[src/rtl/mngr_pkg.sv]
// Shared constants for the processor/manager message port.
// CSR numbers and default sizing live here so both ends agree.
package mngr_pkg;

  localparam int MNGR_W     = 32;
  localparam int MNGR_DEPTH = 2;

  localparam logic [11:0] CSR_MNGR2PROC = 12'hFC0;
  localparam logic [11:0] CSR_PROC2MNGR = 12'h7C0;

endpackage

[src/rtl/mngr_fifo.sv]
// Small val/rdy FIFO with combinational head and occupancy count.
// Full/empty come from the counter; no enqueue-to-dequeue bypass.
module mngr_fifo
  import mngr_pkg::*;
#(
  parameter  int DEPTH = MNGR_DEPTH,
  parameter  int W     = MNGR_W,
  localparam int AW    = $clog2(DEPTH),
  localparam int CW    = AW + 1
) (
  input  logic          clk,
  input  logic          rst,
  input  logic          enq_val_i,
  output logic          enq_rdy_o,
  input  logic [W-1:0]  enq_msg_i,
  output logic          deq_val_o,
  input  logic          deq_rdy_i,
  output logic [W-1:0]  deq_msg_o,
  output logic [CW-1:0] count_o
);

  logic [W-1:0]  mem_q [DEPTH];
  logic [AW-1:0] wr_ptr_q, wr_ptr_d;
  logic [AW-1:0] rd_ptr_q, rd_ptr_d;
  logic [CW-1:0] cnt_q, cnt_d;
  logic          full, empty;
  logic          enq_fire, deq_fire;

  // Reset forces the empty view so outputs are clean while rst is held.
  assign full  = !rst && (cnt_q == CW'(DEPTH));
  assign empty = rst || (cnt_q == '0);

  assign enq_rdy_o = !full;
  assign deq_val_o = !empty;
  assign enq_fire  = enq_val_i && !full;
  assign deq_fire  = deq_rdy_i && !empty;

  assign deq_msg_o = empty ? '0 : mem_q[rd_ptr_q];
  assign count_o   = rst ? '0 : cnt_q;

  always_comb begin
    wr_ptr_d = wr_ptr_q;
    rd_ptr_d = rd_ptr_q;
    cnt_d    = cnt_q;
    if (enq_fire) wr_ptr_d = wr_ptr_q + AW'(1);
    if (deq_fire) rd_ptr_d = rd_ptr_q + AW'(1);
    if (enq_fire && !deq_fire) cnt_d = cnt_q + CW'(1);
    if (!enq_fire && deq_fire) cnt_d = cnt_q - CW'(1);
  end

  always_ff @(posedge clk) begin
    if (rst) begin
      wr_ptr_q <= '0;
      rd_ptr_q <= '0;
      cnt_q    <= '0;
    end else begin
      wr_ptr_q <= wr_ptr_d;
      rd_ptr_q <= rd_ptr_d;
      cnt_q    <= cnt_d;
    end
  end

  always_ff @(posedge clk) begin
    if (enq_fire) mem_q[wr_ptr_q] <= enq_msg_i;
  end

endmodule

[src/rtl/proc_mngr_port.sv]
// Manager <-> processor message port behind the mngr2proc and
// proc2mngr CSRs; one FIFO per direction, pipeline stalls on empty/full.
module proc_mngr_port
  import mngr_pkg::*;
#(
  parameter  int DEPTH = MNGR_DEPTH,
  parameter  int W     = MNGR_W,
  localparam int CW    = $clog2(DEPTH) + 1
) (
  input  logic          clk,
  input  logic          rst,
  input  logic          mngr2proc_val,
  output logic          mngr2proc_rdy,
  input  logic [W-1:0]  mngr2proc_msg,
  output logic          proc2mngr_val,
  input  logic          proc2mngr_rdy,
  output logic [W-1:0]  proc2mngr_msg,
  input  logic          csr_rd_en,
  output logic [W-1:0]  csr_rd_data,
  output logic          csr_rd_stall,
  input  logic          csr_wr_en,
  input  logic [W-1:0]  csr_wr_data,
  output logic          csr_wr_stall,
  output logic [CW-1:0] rx_count,
  output logic [CW-1:0] tx_count
);

  logic rx_val;
  logic tx_rdy;

  mngr_fifo #(.DEPTH(DEPTH), .W(W)) u_rx (
    .clk       (clk),
    .rst       (rst),
    .enq_val_i (mngr2proc_val),
    .enq_rdy_o (mngr2proc_rdy),
    .enq_msg_i (mngr2proc_msg),
    .deq_val_o (rx_val),
    .deq_rdy_i (csr_rd_en),
    .deq_msg_o (csr_rd_data),
    .count_o   (rx_count)
  );

  mngr_fifo #(.DEPTH(DEPTH), .W(W)) u_tx (
    .clk       (clk),
    .rst       (rst),
    .enq_val_i (csr_wr_en),
    .enq_rdy_o (tx_rdy),
    .enq_msg_i (csr_wr_data),
    .deq_val_o (proc2mngr_val),
    .deq_rdy_i (proc2mngr_rdy),
    .deq_msg_o (proc2mngr_msg),
    .count_o   (tx_count)
  );

  assign csr_rd_stall = csr_rd_en && !rx_val;
  assign csr_wr_stall = csr_wr_en && !tx_rdy;

endmodule

[config.mk]
export PLATFORM = asap7
export DESIGN_NAME = proc_mngr_port
export DESIGN_NICKNAME = d
export VERILOG_FILES = /design/src/rtl/mngr_pkg.sv /design/src/rtl/mngr_fifo.sv /design/src/rtl/proc_mngr_port.sv
export SDC_FILE = /design/constraint.sdc
export NUM_CORES = 1
export LEC_CHECK = 0
export ABC_AREA = 1
export BUFFER_PORTS_ARGS = -buffer_cell BUFx3_ASAP7_75t_R
export CORE_UTILIZATION = 40
export CORNER = BC
export CTS_BUF_LIST = BUFx4_ASAP7_75t_R
export DETAILED_ROUTE_END_ITERATION = 10
export HOLD_SLACK_MARGIN = 3.0
export SETUP_SLACK_MARGIN = 40.0
export SYNTH_ARGS = -nofsm -noshare
export SYNTH_HDL_FRONTEND = slang
export SYNTH_SLANG_ARGS = --single-unit
[constraint.sdc]
# times in ps, capacitances in fF
create_clock -name clk -period 170 [get_ports clk]
set_input_delay 17 -clock clk [delete_from_list [all_inputs] [get_ports clk]]
set_output_delay 17 -clock clk [all_outputs]
set_load 2 [all_outputs]
# == Word-level counts from Yosys, hierarchy flattened ==
# Memory sizes are Yosys's and may differ from the RTL's. A register that Yosys moved wholly into a read port is not among the register bits.
# Index checks and enable logic that the tools add are counted.
# classes
n_addsub,8
multipliers,0
n_div,0
n_lt_le_gt_ge,0
n_eq_ne,2
shifts,0
muxes,16
n_bitwise,0
n_reduce_logical,27
# ops
operator,n
2-to-1 mux 32 bit,2
logical AND 1 bit,12
2-to-1 mux 2 bit,6
logical NOT 1 bit,9
2-to-1 mux 1 bit,8
"adder 1 bit, second input constant",4
"adder 2 x 1 -> 2 bit, second input constant",2
"equality test 2 bit, second input constant",2
logical NOT 2 bit,2
nonzero test 2 bit,2
"subtractor 2 x 1 -> 2 bit, second input constant",2
logical OR 1 bit,2
# word_totals
regBits,8
latchBits,0
mem_bits_rw,128
romBits,0
input_bits,70
out_inout_bits,72
word_cells,61
mem_count,2
# memory_table
name,depth,word_bits,rd,rd_ports_with_merged_regs,write_ports,line,text
u_rx.mem_q,2,32,1,1,1,mngr_fifo.sv:22,logic [W-1:0] mem_q [DEPTH];
u_tx.mem_q,2,32,1,1,1,mngr_fifo.sv:22,

# == Depth between registers and ports, before layout ==
# Gate-level depths: netlist (run 1).
# logic_depth
depth_word,8
ltp_mapped,8
depth_no_buf,6

# == By module ==
# From an unflattened synthesis (run 1), not the netlist that was laid out.
# unflattened
hier_cells,834
hier_area_um2,98.969
# by_module_without_submodules
module,instances,cells_each,area_each_um2,seq_area_each_um2
mngr_fifo,2,415,49.280,20.120
proc_mngr_port,1,4,0.408,0.000

# == Worst setup path after synthesis (run 1) ==
# OpenSTA, ideal clock, no wires.
# synth_path
kind,reg-to-reg
start,register u_rx.cnt_q[1]
end,register u_rx.wr_ptr_q
setup_time_ps,15.4
arrival_time_ps,157.5
required_time_ps,154.6
slack_ps,-2.9
stages_incl_launch_ff,8
n_path_buf,2
synth_period_minus_slack_ps,172.9
cell_sequence,DFFHQNx1 INVx1 NAND2x1 OAI21x1 OR2x2 BUFx6f BUFx6f AND3x1
# synth_between
elab_chain_cells,4
# synth_lines
item,line,text
"start, declared",mngr_fifo.sv:25,"logic [CW-1:0] cnt_q, cnt_d;"
"start signal, assigned",mngr_fifo.sv:59,cnt_q <= cnt_d;
equality test 2 bit,mngr_fifo.sv:30,assign full = !rst && (cnt_q == CW'(DEPTH));
logical AND 1 bit,mngr_fifo.sv:30,
logical NOT 1 bit,mngr_fifo.sv:35,assign enq_fire = enq_val_i && !full;
logical AND 1 bit,mngr_fifo.sv:35,
"end signal, assigned",mngr_fifo.sv:57,wr_ptr_q <= wr_ptr_d;
"end, declared",mngr_fifo.sv:23,"logic [AW-1:0] wr_ptr_q, wr_ptr_d;"
# No other way between the ends.
# A chain may end at the register's enable or synchronous reset.

# == Worst setup path after layout (run 1) ==
# layout_path
start,register u_tx.cnt_q[1]
end,output port proc2mngr_msg[8]
# layout_between
elab_chain_cells,3
# layout_lines
item,line,text
"start, declared",mngr_fifo.sv:25,
"start signal, assigned",mngr_fifo.sv:59,
logical NOT 2 bit,mngr_fifo.sv:31,assign empty = rst || (cnt_q == '0);
logical OR 1 bit,mngr_fifo.sv:31,
2-to-1 mux 32 bit,mngr_fifo.sv:38,assign deq_msg_o = empty ? '0 : mem_q[rd_ptr_q];
"end, declared",proc_mngr_port.sv:17,"output logic [W-1:0] proc2mngr_msg,"
# No other way between the ends.

==> results of run 1 <==
==> cell usage in the layout (no fill, tap or decap), drive strengths merged <==
| cell type | count |
|---|---|
| NAND2 | 205 |
| DFFHQN | 138 |
| OR2 | 5 |
| AND3 | 3 |
| INV | 279 |
| AOI21 | 10 |
| AND2 | 3 |
| CKINVDC | 2 |
| OAI21 | 74 |
| AO21 | 128 |
| BUF | 478 |
| XOR2 | 4 |
| NOR2 | 70 |
==> Yosys cell counts (all sizes together) <==
| library cell | count |
|---|---|
| AND2 | 3 |
| AND3 | 3 |
| AO21 | 128 |
| AOI21 | 10 |
| BUF | 49 |
| DFFHQN | 138 |
| INV | 267 |
| NAND2 | 205 |
| NOR2 | 70 |
| OAI21 | 74 |
| OR2 | 2 |
| XOR2 | 4 |
==> kinds of logic (layout without fill, tap and decap cells) <==
kind of cell / after synthesis / count (layout) / share of synthesized area [%]
AOI/OAI and AO/OA: 212 / 212 / 20.5
and+or+nand+nor: 283 / 286 / 24.2
xor gates and xnor gates: 4 / 4 / 0.619
DFF: 138 / 138 / 38.8
buffers and inverters: 316 / 759 / 15.9
==> registers in the layout (all words and copies together), names as in the netlist, named ones only <==
signal and flops:
u_tx.mem_q 64, u_rx.cnt_q 2, u_rx.wr_ptr_q 1, u_tx.cnt_q 2
u_tx.rd_ptr_q 1, u_rx.rd_ptr_q 1, u_rx.mem_q 64, u_tx.wr_ptr_q 1
==> worst paths after layout <==
kind	endpoint	slack, ps	cells after the start
worst max-delay path	proc2mngr_msg[8]	-56	7
worst min register to register	register	41	1
worst min-delay path	u_rx.mem_q[1][27]	7	6
worst max register to register	u_tx.mem_q[0][16]	-40	11
==> critical path, cell delays in order, from the launching register on <==
cell and delay [ps]:
DFFHQNx2 46, BUFx6f 15, AOI21x1 13, INVx3 16, BUFx6f 19, AO21x1 18, INVx1 7, BUFx3 13
==> per-stage QoR <==
step                cells  utilization (%)  TNS (ps)  cell area, um^2
CTS                  1481             57.8     -4659              148
global placement     1207             46.9     -2.76              120
global route         1517             62.2     -6171              159
finish               1517             62.2     -5109              159
detailed placement   1207             46.9     -13.5              120
floorplan             953                -         0              105
==> layer usage <==
| layer | vias to the layer above | global-route usage (%) | part of all wire (%) |
|---|---|---|---|
| M2 | 4489 | 18.8 | 38 |
| M6 | 0 | 0 | 0 |
| M5 | 0 | 2.58 | 3.1 |
| M3 | 327 | 18.0 | 52 |
| M1 | 3638 | - | - |
| M7 | - | 0 | 0 |
| M4 | 91 | 2.40 | 6.8 |
==> area by class of cell <==
class,instances,area [um^2],share of cell area (%)
clock buffer,18,1.84,1.16
clock inverter,14,1.62,1.02
sequential,138,40.3,25.4
tap,118,3.44,2.17
multi-input combinational,502,54.1,34.1
timing repair buffer,460,45.7,28.8
inverter,267,11.8,7.44
==> power by group through the flow <==
| stage | Clock, W | Sequential [W] | Combinational, W |
|---|---|---|---|
| 2_1_floorplan | 0 | 0.00212 | 0.00167 |
| 3_3_place_gp | 0 | 0.00213 | 0.00201 |
| 3_5_place_dp | 0 | 0.00213 | 0.00201 |
| 4_1_cts | 0.000826 | 0.00208 | 0.00246 |
| 5_1_grt | 0.000863 | 0.00209 | 0.00290 |
| 6_report | 0.000815 | 0.00208 | 0.00277 |
==> timing repair <==
action	in CTS	in global routing
resized for setup	125	146
setup endpoints to repair	210	210
setup buffers	21	20
hold buffers	197	0
hold endpoints to repair	137	0
pin swaps	33	42
gates cloned	24	16
==> qor.csv, run 1 <==
metric,value,unit
status,"finished, violations left",
failing checks,negative setup slack,
total CTS buffers,17,
min Tclk post-route,226,ps
routed length on M4,165,um
Net Sw Frac,36.9,%
CTS Sinks,138,
ant diodes,0,
Tcrit/Tclk final,133,%
post-route ant nets,0,
Leak Pwr,112,nW
first-pass GRT wire length,3.64,mm
worst reg2reg startpoint,u_tx.cnt_q[1],
clk_skew,4.23,ps
core area,255,um^2
CTS tree,done,
Slew HR,78.3,%
crit path launch,u_tx.cnt_q[1],
sequential power share,36.7,%
fmax,4420,MHz
startpoint type of the worst setup path,register,
CP Capture Type,output pin,
root buffer cell,BUFx4,
number of global-route vias before repair,8124,
Tightest Hold Check Type,input port to register,
Netlist Area Pre-Place,104,um^2
Final nets,1456,
WP data required,153,ps
Internal,0.00358,W
Die Ht,18.1,um
1st-iter DRT viols,75,
clock network power share,14.4,%
power share of the combinational group,48.9,%
PortBufs,141,
Die ar.,327,um^2
CP Max Fanout,8,
worst hold start,mngr2proc_msg[27],
sequential-to-total area share from yosys stat,38.8,%
GRT Util Overall,8.58,%
WHS,6.64,ps
fill count,1369,
WL final,2.42,mm
# H-tree levels,4,
Final Max Slew Viols,0,
P&R area growth vs syn,53.2,%
routed wl M3,1.25,mm
Netlist cell types,17,
Slew @ Worst Pin,69.4,ps
largest net degree at the start of global routing,33,
cell taking the most area after synthesis,DFFHQNx1,
Final setup violation count,167,
clock tree buffer depth,2,
IO Count,142,
Seq cells post-synth,138,
"Clk Latency, worst-skew pair",56,ps
Syn Nets,1023,
proportion of layout cells with a drive suffix above 1,46.2,%
M2 wire length,927,um
Overflow after GRT,0,
MaxCap Viol Count,0,
WL/cell,1.59,um
Yosys warning count,1,
syn_area_per_cell,0.109,um^2
Psw,0.00209,W
hpwl dp,1.37,mm
WS Path Type,register to output pin,
Row Count,59,
VDD IR-drop max,11.0,mV
Die Width,18.1,um
Final Total Pwr,0.00566,W
DRC,0,
Vias/cell,5.63,
first-pass iteration count of the detailed router,4,
Starting Density,40.6,%
cell count after synthesis,953,
Area contributors post-synth,"DFFHQNx1 39%, NAND2x1 17%, INVx1 11%",
Vias,8545,
GPL Wtd Cong,0.528,
CP Data Arrival Time,209,ps
"worst slack, placed",-1.75,ps
Final WS setup,-56.2,ps
"Reg clk slew, reported paths",21,ps
RSZ-0062 raised after global routing,true,
Final Hold Fails,0,
post-synth top area share,38.8,%
pwr dens,35700,mW/mm^2
Power figures use the tool's default switching activity.
==> inputs of run 2 (changes only) <==
==> constraint.sdc (replaced) <==
# times in ps, capacitances in fF
create_clock -name clk -period 170 [get_ports clk]
set_input_delay 0 -clock clk [delete_from_list [all_inputs] [get_ports clk]]
set_output_delay 0 -clock clk [all_outputs]
set_load 2 [all_outputs]
==> run 2 against run 1 <==
  * Non-clock buffer count up 106
  * Clock-buffer cell count fell by 1
  * Utilization up 0.46 points
  * Global-route usage fell by 0.38 points
  * Worst setup slack better by 24 ps
  * Critical endpoint is now csr_rd_data[5]
  * Fmax rose by 12%
  * Hold slack lost 1.5 ps
  * Largest power group unchanged
  * The flow still finishes with violations (negative setup slack)
==> qor.csv, run 2 (synthesis results as in run 1) <==
metric,value,unit,change
Final nets,1563,,+7.3%
crit path max-delay cell type,DFFHQNx1,,
Vias/cell,5.49,,-2.5%
CTS tree,done,,
1st-iter DRT viols,62,,-17%
M2 wire length,941,um,+1.5%
Storage cell area,40.3,um^2,about the same
Tightest Hold Check Type,input port to register,,
startpoint type of the worst setup path,register,,
WP data required,170,ps,+17 ps
first-pass iteration count of the detailed router,3,,-1
ant diodes,0,,unchanged
Overflow after GRT,0,,unchanged
"most common cell after layout, fill and taps aside",BUFx2,,
Slew HR,77.0,%,-1.3 points
first-pass GRT wire length,3.54,mm,-2.7%
root buffer cell,BUFx4,,
critical-path cell list,BUFx3 > AOI21x1 > INVx2 > BUFx6f > AO21x1 > INVx1 > BUFx3,,
Final WS setup,-32.4,ps,+23.8 ps
GRT Util Overall,8.20,%,-0.38 points
number of global-route vias before repair,8124,,unchanged
worst-case reg-to-reg path depth,9,,-2
PortBufs,141,,unchanged
WL final,2.42,mm,about the same
WL/cell,1.49,um,-6.5%
total CTS buffers,17,,unchanged
Die Width,18.1,um,unchanged
clk_skew,3.67,ps,-0.559 ps
hpwl dp,1.35,mm,-1.1%
Starting Density,40.6,%,unchanged
CP Max Fanout,19,,+11
"commonest cells after routing, fill and taps aside","330 x BUFx2, 263 x INVx1, 174 x BUFx3",,
Tcrit/Tclk final,119,%,-14 points
"Reg clk slew, reported paths",20,ps,about the same
clock tree buffer depth,2,,unchanged
Final Cell Area,160,um^2,+0.74%
min Tclk post-route,202,ps,-23.8 ps
Die Ht,18.1,um,unchanged
CP Data Arrival Time,202,ps,-7 ps
WHS,5.13,ps,-1.50 ps
Final Hold Fails,0,,unchanged
WS Path Type,register to output pin,,
Final Max Slew Viols,0,,unchanged
MaxCap Viol Count,0,,unchanged
Regs by FF count,"u_rx.mem_q (64), u_tx.mem_q (64)",,
Psw,0.00202,W,-3.4%
"slowest stage delay, CP",41,ps,-5 ps
Slew @ Worst Pin,73.6,ps,+4.16 ps
Multi-input gate area,50.8,um^2,-6.0%
P&R area growth vs syn,54.4,%,
Die ar.,327,um^2,unchanged
largest net degree at the start of global routing,33,,unchanged
CP dominant cell by count,BUFx3,,
Final setup violation count,160,,-4.2%
critical path depth,7,,unchanged
post-route ant nets,0,,unchanged
"Clk Latency, worst-skew pair",56,ps,about the same
Min-Delay Path Depth,7,,+1
Internal,0.00344,W,-3.7%
fmax,4940,MHz,+12%
# H-tree levels,4,,unchanged
area post-placement,119,um^2,-0.61%
pwr dens,34100,mW/mm^2,-4.3%
core area,255,um^2,unchanged
clock network power share,15.5,%,+1.1 points
routed wl M3,1.23,mm,-1.0%
CP Capture Type,output pin,,
Top delay family on crit path,buffers and inverters,,
fill count,1319,,-3.7%
status,"finished, violations left",,
RSZ-0062 raised after global routing,true,,
Net Sw Frac,36.9,%,+0.066 points
Vias,8921,,+4.4%
DRC,0,,unchanged
IO Count,142,,unchanged
Row Count,59,,unchanged
power share of the combinational group,46.5,%,-2.4 points
sequential power share,38.0,%,+1.3 points
GPL Wtd Cong,0.520,,-1.6%
Leak Pwr,107,nW,-4.1%
routed length on M4,177,um,+7.3%
CTS Sinks,138,,unchanged
worst path bufs/invs,5,,unchanged
proportion of layout cells with a drive suffix above 1,46.0,%,-0.23 points
VDD IR-drop max,11.0,mV,about the same
failing checks,negative setup slack,,
-- run 2: cell types whose count changed in the layout (fill, tap and decap cells not counted), sizes merged --
| cell | delta |
|---|---|
| BUF | +105 |
| NAND2 | +3 |
| OR2 | -2 |
| INV | +1 |
-- run 2: area by class of cell --
| cell class | instances | share of cell area, % |
|---|---|---|
| well taps | 118 | 2.15 |
| clock buffers | 17 | 1.08 |
| flip-flops and latches | 138 | 25.2 |
| inverters | 267 | 7.35 |
| multi-input cells | 503 | 31.8 |
| repair buffers | 566 | 31.3 |
| clock inverters | 15 | 1.18 |
-- run 2: per-layer routing --
layer  up-vias  GRT usage, %  share of wire [%]
M5           0          2.32                2.6
M6           0             0                  0
M7           -             0                  0
M2        4617          17.5                 39
M1        3853             -                  -
M3         372          17.4                 51
M4          79          2.66                7.3
-- run 2: power groups by stage --
| stage | logic, W | registers [W] | clock network [W] |
|---|---|---|---|
| after floorplan | 0.00166 | 0.00212 | 0 |
| after global placement | 0.00198 | 0.00213 | 0 |
| after detailed placement | 0.00199 | 0.00213 | 0 |
| after CTS | 0.00228 | 0.00207 | 0.000864 |
| after global routing | 0.00266 | 0.00209 | 0.000899 |
| final | 0.00254 | 0.00207 | 0.000848 |
-- run 2: path summary, 6_finish.rpt --
kind	start	endpoint	slack [ps]
worst min register to register	u_tx.rd_ptr_q	register	40
worst min-delay path	csr_wr_data[5]	u_tx.mem_q[1][5]	5
worst max register to register	u_rx.cnt_q[1]	u_rx.mem_q[0][14]	-17
worst max-delay path	u_rx.cnt_q[0]	csr_rd_data[5]	-32
-- run 2: what timing repair did --
| action | 4_1_cts | 5_1_grt |
|---|---|---|
| pin swaps | 18 | 23 |
| gates cloned | 10 | 16 |
| setup buffers | 12 | 21 |
| gates resized for setup | 67 | 101 |
| hold buffers | 252 | 78 |
| setup endpoints to repair | 209 | 210 |
| hold endpoints to repair | 138 | 86 |
-- run 2: tightest hold or removal path: stages --
cell and delay [ps]:
BUFx2 10, BUFx2 12, BUFx3 11, BUFx2 12
INVx1 5, BUFx2 15, OAI21x1 6
-- run 2: metrics by stage --
stage	setup WS, ps	setup TNS [ps]	cells	utilization, %	total power (W)
CTS	-32.7	-1890	1509	57.4	0.00522
floorplan	0.360	0	953	-	0.00378
global route	-41.4	-3712	1624	62.6	0.00565
detailed placement	4.86	0	1203	46.7	0.00412
finish	-32.4	-2507	1624	62.6	0.00546
global placement	5.35	0	1203	46.7	0.00411
==> inputs of run 3 (changes only) <==
ABC_AREA = 0   (was 1)
CORE_MARGIN = 1.5   (was unset)
==> run 3 against run 2 <==
  * The flow still finishes with violations (negative setup slack)
  * Sequential share of layout area up 1.6 points
  * Final cell count down 17%
  * Via count down 7.6%
  * Fmax down 0.86%
  * Area after synthesis down 12%
  * Critical path depth down 2
  * Synthesized cell count down 27%
  * Highest routed layer unchanged
  * Power down 23%
  * Clock power down 4.0%
  * Largest power group is now sequential cells
  * Worst setup slack worse by 1.7 ps
==> qor.csv, run 3 <==
metric,value,unit,change
IO Count,142,,unchanged
proportion of layout cells with a drive suffix above 1,68.7,%,+23 points
worst path bufs/invs,3,,-2
CTS tree,done,,
"commonest cells after routing, fill and taps aside","324 x BUFx2, 157 x BUFx3, 133 x DFFHQNx1",,
Multi-input gate area,47.9,um^2,-5.9%
Psw,0.00134,W,-34%
Final Max Slew Viols,0,,unchanged
Final Hold Fails,0,,unchanged
WHS,5.99,ps,+0.853 ps
startpoint type of the worst setup path,register,,
GPL Wtd Cong,0.541,,+4.2%
Tcrit/Tclk final,120,%,+1.0 points
sequential power share,46.6,%,+8.6 points
P&R area growth vs syn,65.9,%,
Final TNS setup,-3264,ps,-758 ps
power share of the combinational group,34.0,%,-13 points
Netlist Area Pre-Place,90.9,um^2,-12%
MaxCap Viol Count,0,,unchanged
Regs by FF count,"u_rx.mem_q (64), u_tx.mem_q (64)",,
Slew @ Worst Pin,67.2,ps,-6.42 ps
post-synth top area share,44.3,%,+5.4 points
CP Max Fanout,12,,-7
"most common cell after layout, fill and taps aside",BUFx2,,
CP dominant cell by count,BUFx6f,,
failing checks,negative setup slack,,
Vias/cell,6.08,,+11%
Storage cell area,40.3,um^2,+0.11%
M2 wire length,891,um,-5.3%
Final nets,1304,,-17%
WL/cell,1.81,um,+22%
Syn Nets,768,,-25%
clock tree buffer depth,2,,unchanged
Slew HR,79.0,%,+2.0 points
number of global-route vias before repair,7387,,-9.1%
Min-Delay Path Depth,6,,-1
"worst slack, placed",6.32,ps,+1.47 ps
total CTS buffers,17,,unchanged
first-pass iteration count of the detailed router,4,,+1
worst-case reg-to-reg path depth,8,,-1
core area,223,um^2,-13%
hpwl dp,1.35,mm,-0.35%
Die Ht,18.1,um,-0.12%
Most used DFF post-synth,DFFHQNx1,,
"Clk Latency, worst-skew pair",54,ps,about the same
# H-tree levels,4,,unchanged
Min-Delay Endpoint,u_tx.mem_q[0][21],,
Leak Pwr,102,nW,-5.0%
Yosys warning count,1,,unchanged
Final WS setup,-34.2,ps,-1.75 ps
GRT Util Overall,8.07,%,-0.13 points
worst hold start,csr_wr_data[21],,
Final Cell Area,151,um^2,-5.8%
Vias,8242,,-7.6%
WP data required,170,ps,about the same
WL final,2.46,mm,+1.8%
Row Count,55,,-6.8%
routed length on M4,212,um,+20%
critical-path cell list,INVx2 > OA21x2 > BUFx6f > OA211x2 > BUFx6f,,
Internal,0.00286,W,-17%
worst reg2reg startpoint,u_tx.cnt_q[1],,
PortBufs,141,,unchanged
cell count after synthesis,698,,-27%
Async SR Flop Fraction,0,%,unchanged
CP Capture Type,output pin,,
Top delay family on crit path,compound AO/OA/AOI/OAI gates,,
fill count,976,,-26%
1st-iter DRT viols,160,,+160%
most frequent cell after synthesis,DFFHQNx1,,
cell taking the most area after synthesis,DFFHQNx1,,
clock network power share,19.4,%,+3.9 points
crit path max-delay cell type,DFFHQNx2,,
Final setup violation count,192,,+20%
clk_skew,2.77,ps,-0.895 ps
RSZ-0062 raised after global routing,true,,
Overflow after GRT,0,,unchanged
Die Width,18.1,um,-0.12%
Net Sw Frac,31.9,%,-5.1 points
Die ar.,327,um^2,-0.24%
Tightest Hold Check Type,input port to register,,
final non-filler cell total,1356,,-17%
routed wl M3,1.28,mm,+3.8%
r2r setup slk,-15,ps,+2 ps
synth cell count leaders,"138 x DFFHQNx1, 134 x NOR2x1, 74 x AO21x1, 73 x INVx1, 71 x NAND2x1",,
Netlist cell types,22,,+5
placed cell count,935,,-22%
WS Path Type,register to output pin,,
Worst R2R End,u_tx.mem_q[1][16],,
DRC,0,,unchanged
VDD IR-drop max,7.89,mV,-29%
fmax,4900,MHz,-0.86%
area post-placement,109,um^2,-8.8%
"slowest stage delay, CP",45,ps,+4 ps
CP Data Arrival Time,204,ps,+2 ps
CTS Sinks,138,,unchanged
Seq cells post-synth,138,,unchanged
"Reg clk slew, reported paths",19,ps,about the same
largest net degree at the start of global routing,45,,+36%
syn_area_per_cell,0.130,um^2,+20%
first-pass GRT wire length,3.47,mm,-1.9%
pwr dens,27800,mW/mm^2,-19%
Starting Density,40.8,%,+0.21 points
root buffer cell,BUFx4,,
ant diodes,0,,unchanged
post-route ant nets,0,,unchanged
Area contributors post-synth,"DFFHQNx1 44%, NOR2x1 13%, OA211x2 8.7%",,
sequential-to-total area share from yosys stat,44.3,%,+5.4 points
status,"finished, violations left",,
min Tclk post-route,204,ps,+1.75 ps
run 3: cell types whose count changed after synthesis, moves of 8 or more:
cell,previous run,this run
AO21x1,110,74
AO21x2,18,56
INVx1,267,73
NAND2x1,202,71
NOR2x1,68,134
OA211x2,0,68
OA21x2,0,8
OAI21x1,74,0
run 3: worst max path at each step:
stage / startpoint / endpoint / slack (ps) / cells after the start
after floorplan: u_rx.cnt_q[1] / u_rx.mem_q[1][3] / 13 / 6
after global placement: u_rx.cnt_q[1] / u_rx.mem_q[1][17] / 8 / 5
after detailed placement: u_rx.cnt_q[0] / u_rx.mem_q[1][14] / 6 / 4
after CTS: u_tx.cnt_q[1] / proc2mngr_msg[5] / -33 / 5
after global routing: u_tx.cnt_q[1] / proc2mngr_msg[5] / -41 / 5
final: u_tx.cnt_q[1] / proc2mngr_msg[5] / -34 / 5
run 3: logic make-up (layout without fill, tap and decap cells):
group	Yosys count	count (layout)	synth area share, %
compound gates	212	212	23.9
simple gates	221	221	21.4
xor+xnor	2	2	0.353
buf+inv	125	673	10.0
flops	138	138	44.3
run 3: layout make-up:
class                   instances  share of cell area, %
repair buffers                569                   35.0
multi-input cells             435                   31.7
flip-flops and latches        138                   26.7
inverters                      73                   2.16
well taps                     110                   2.13
clock buffers                  18                   1.22
clock inverters                13                   1.04
run 3: what timing repair did:
action                                  4_1_cts  5_1_grt
endpoints found under the hold margin       138       86
gates cloned                                 18       16
endpoints found under the setup margin      206      210
gates resized for setup                      84       94
setup buffers                                18       14
pin swaps                                     3       22
hold buffers                                202      122
run 3: tightest hold or removal path, stage by stage:
cell    delay (ps)
BUFx2           10
BUFx2           12
BUFx2           12
BUFx3           11
BUFx2           13
AO21x1          14
run 3: routing by layer:
layer	share of wire [%]	global-route usage (%)
M5	3.0	2.39
M7	0	0
M3	52	17.0
M4	8.6	2.75
M2	36	17.0
M6	0	0
run 3: stage by stage:
stage                     util [%]  power [W]
final                         67.6    0.00419
after global routing          67.6    0.00431
after CTS                     60.4    0.00399
after detailed placement      48.8    0.00299
after global placement        48.8    0.00297
after floorplan                  -    0.00282
run 3: power by group through the flow:
stage          clock network [W]  registers (W)  logic [W]
2_1_floorplan                  0        0.00194   0.000887
4_1_cts                 0.000820        0.00192    0.00125
3_3_place_gp                   0        0.00196    0.00101
6_report                0.000814        0.00195    0.00142
3_5_place_dp                   0        0.00196    0.00103
5_1_grt                 0.000855        0.00197    0.00148
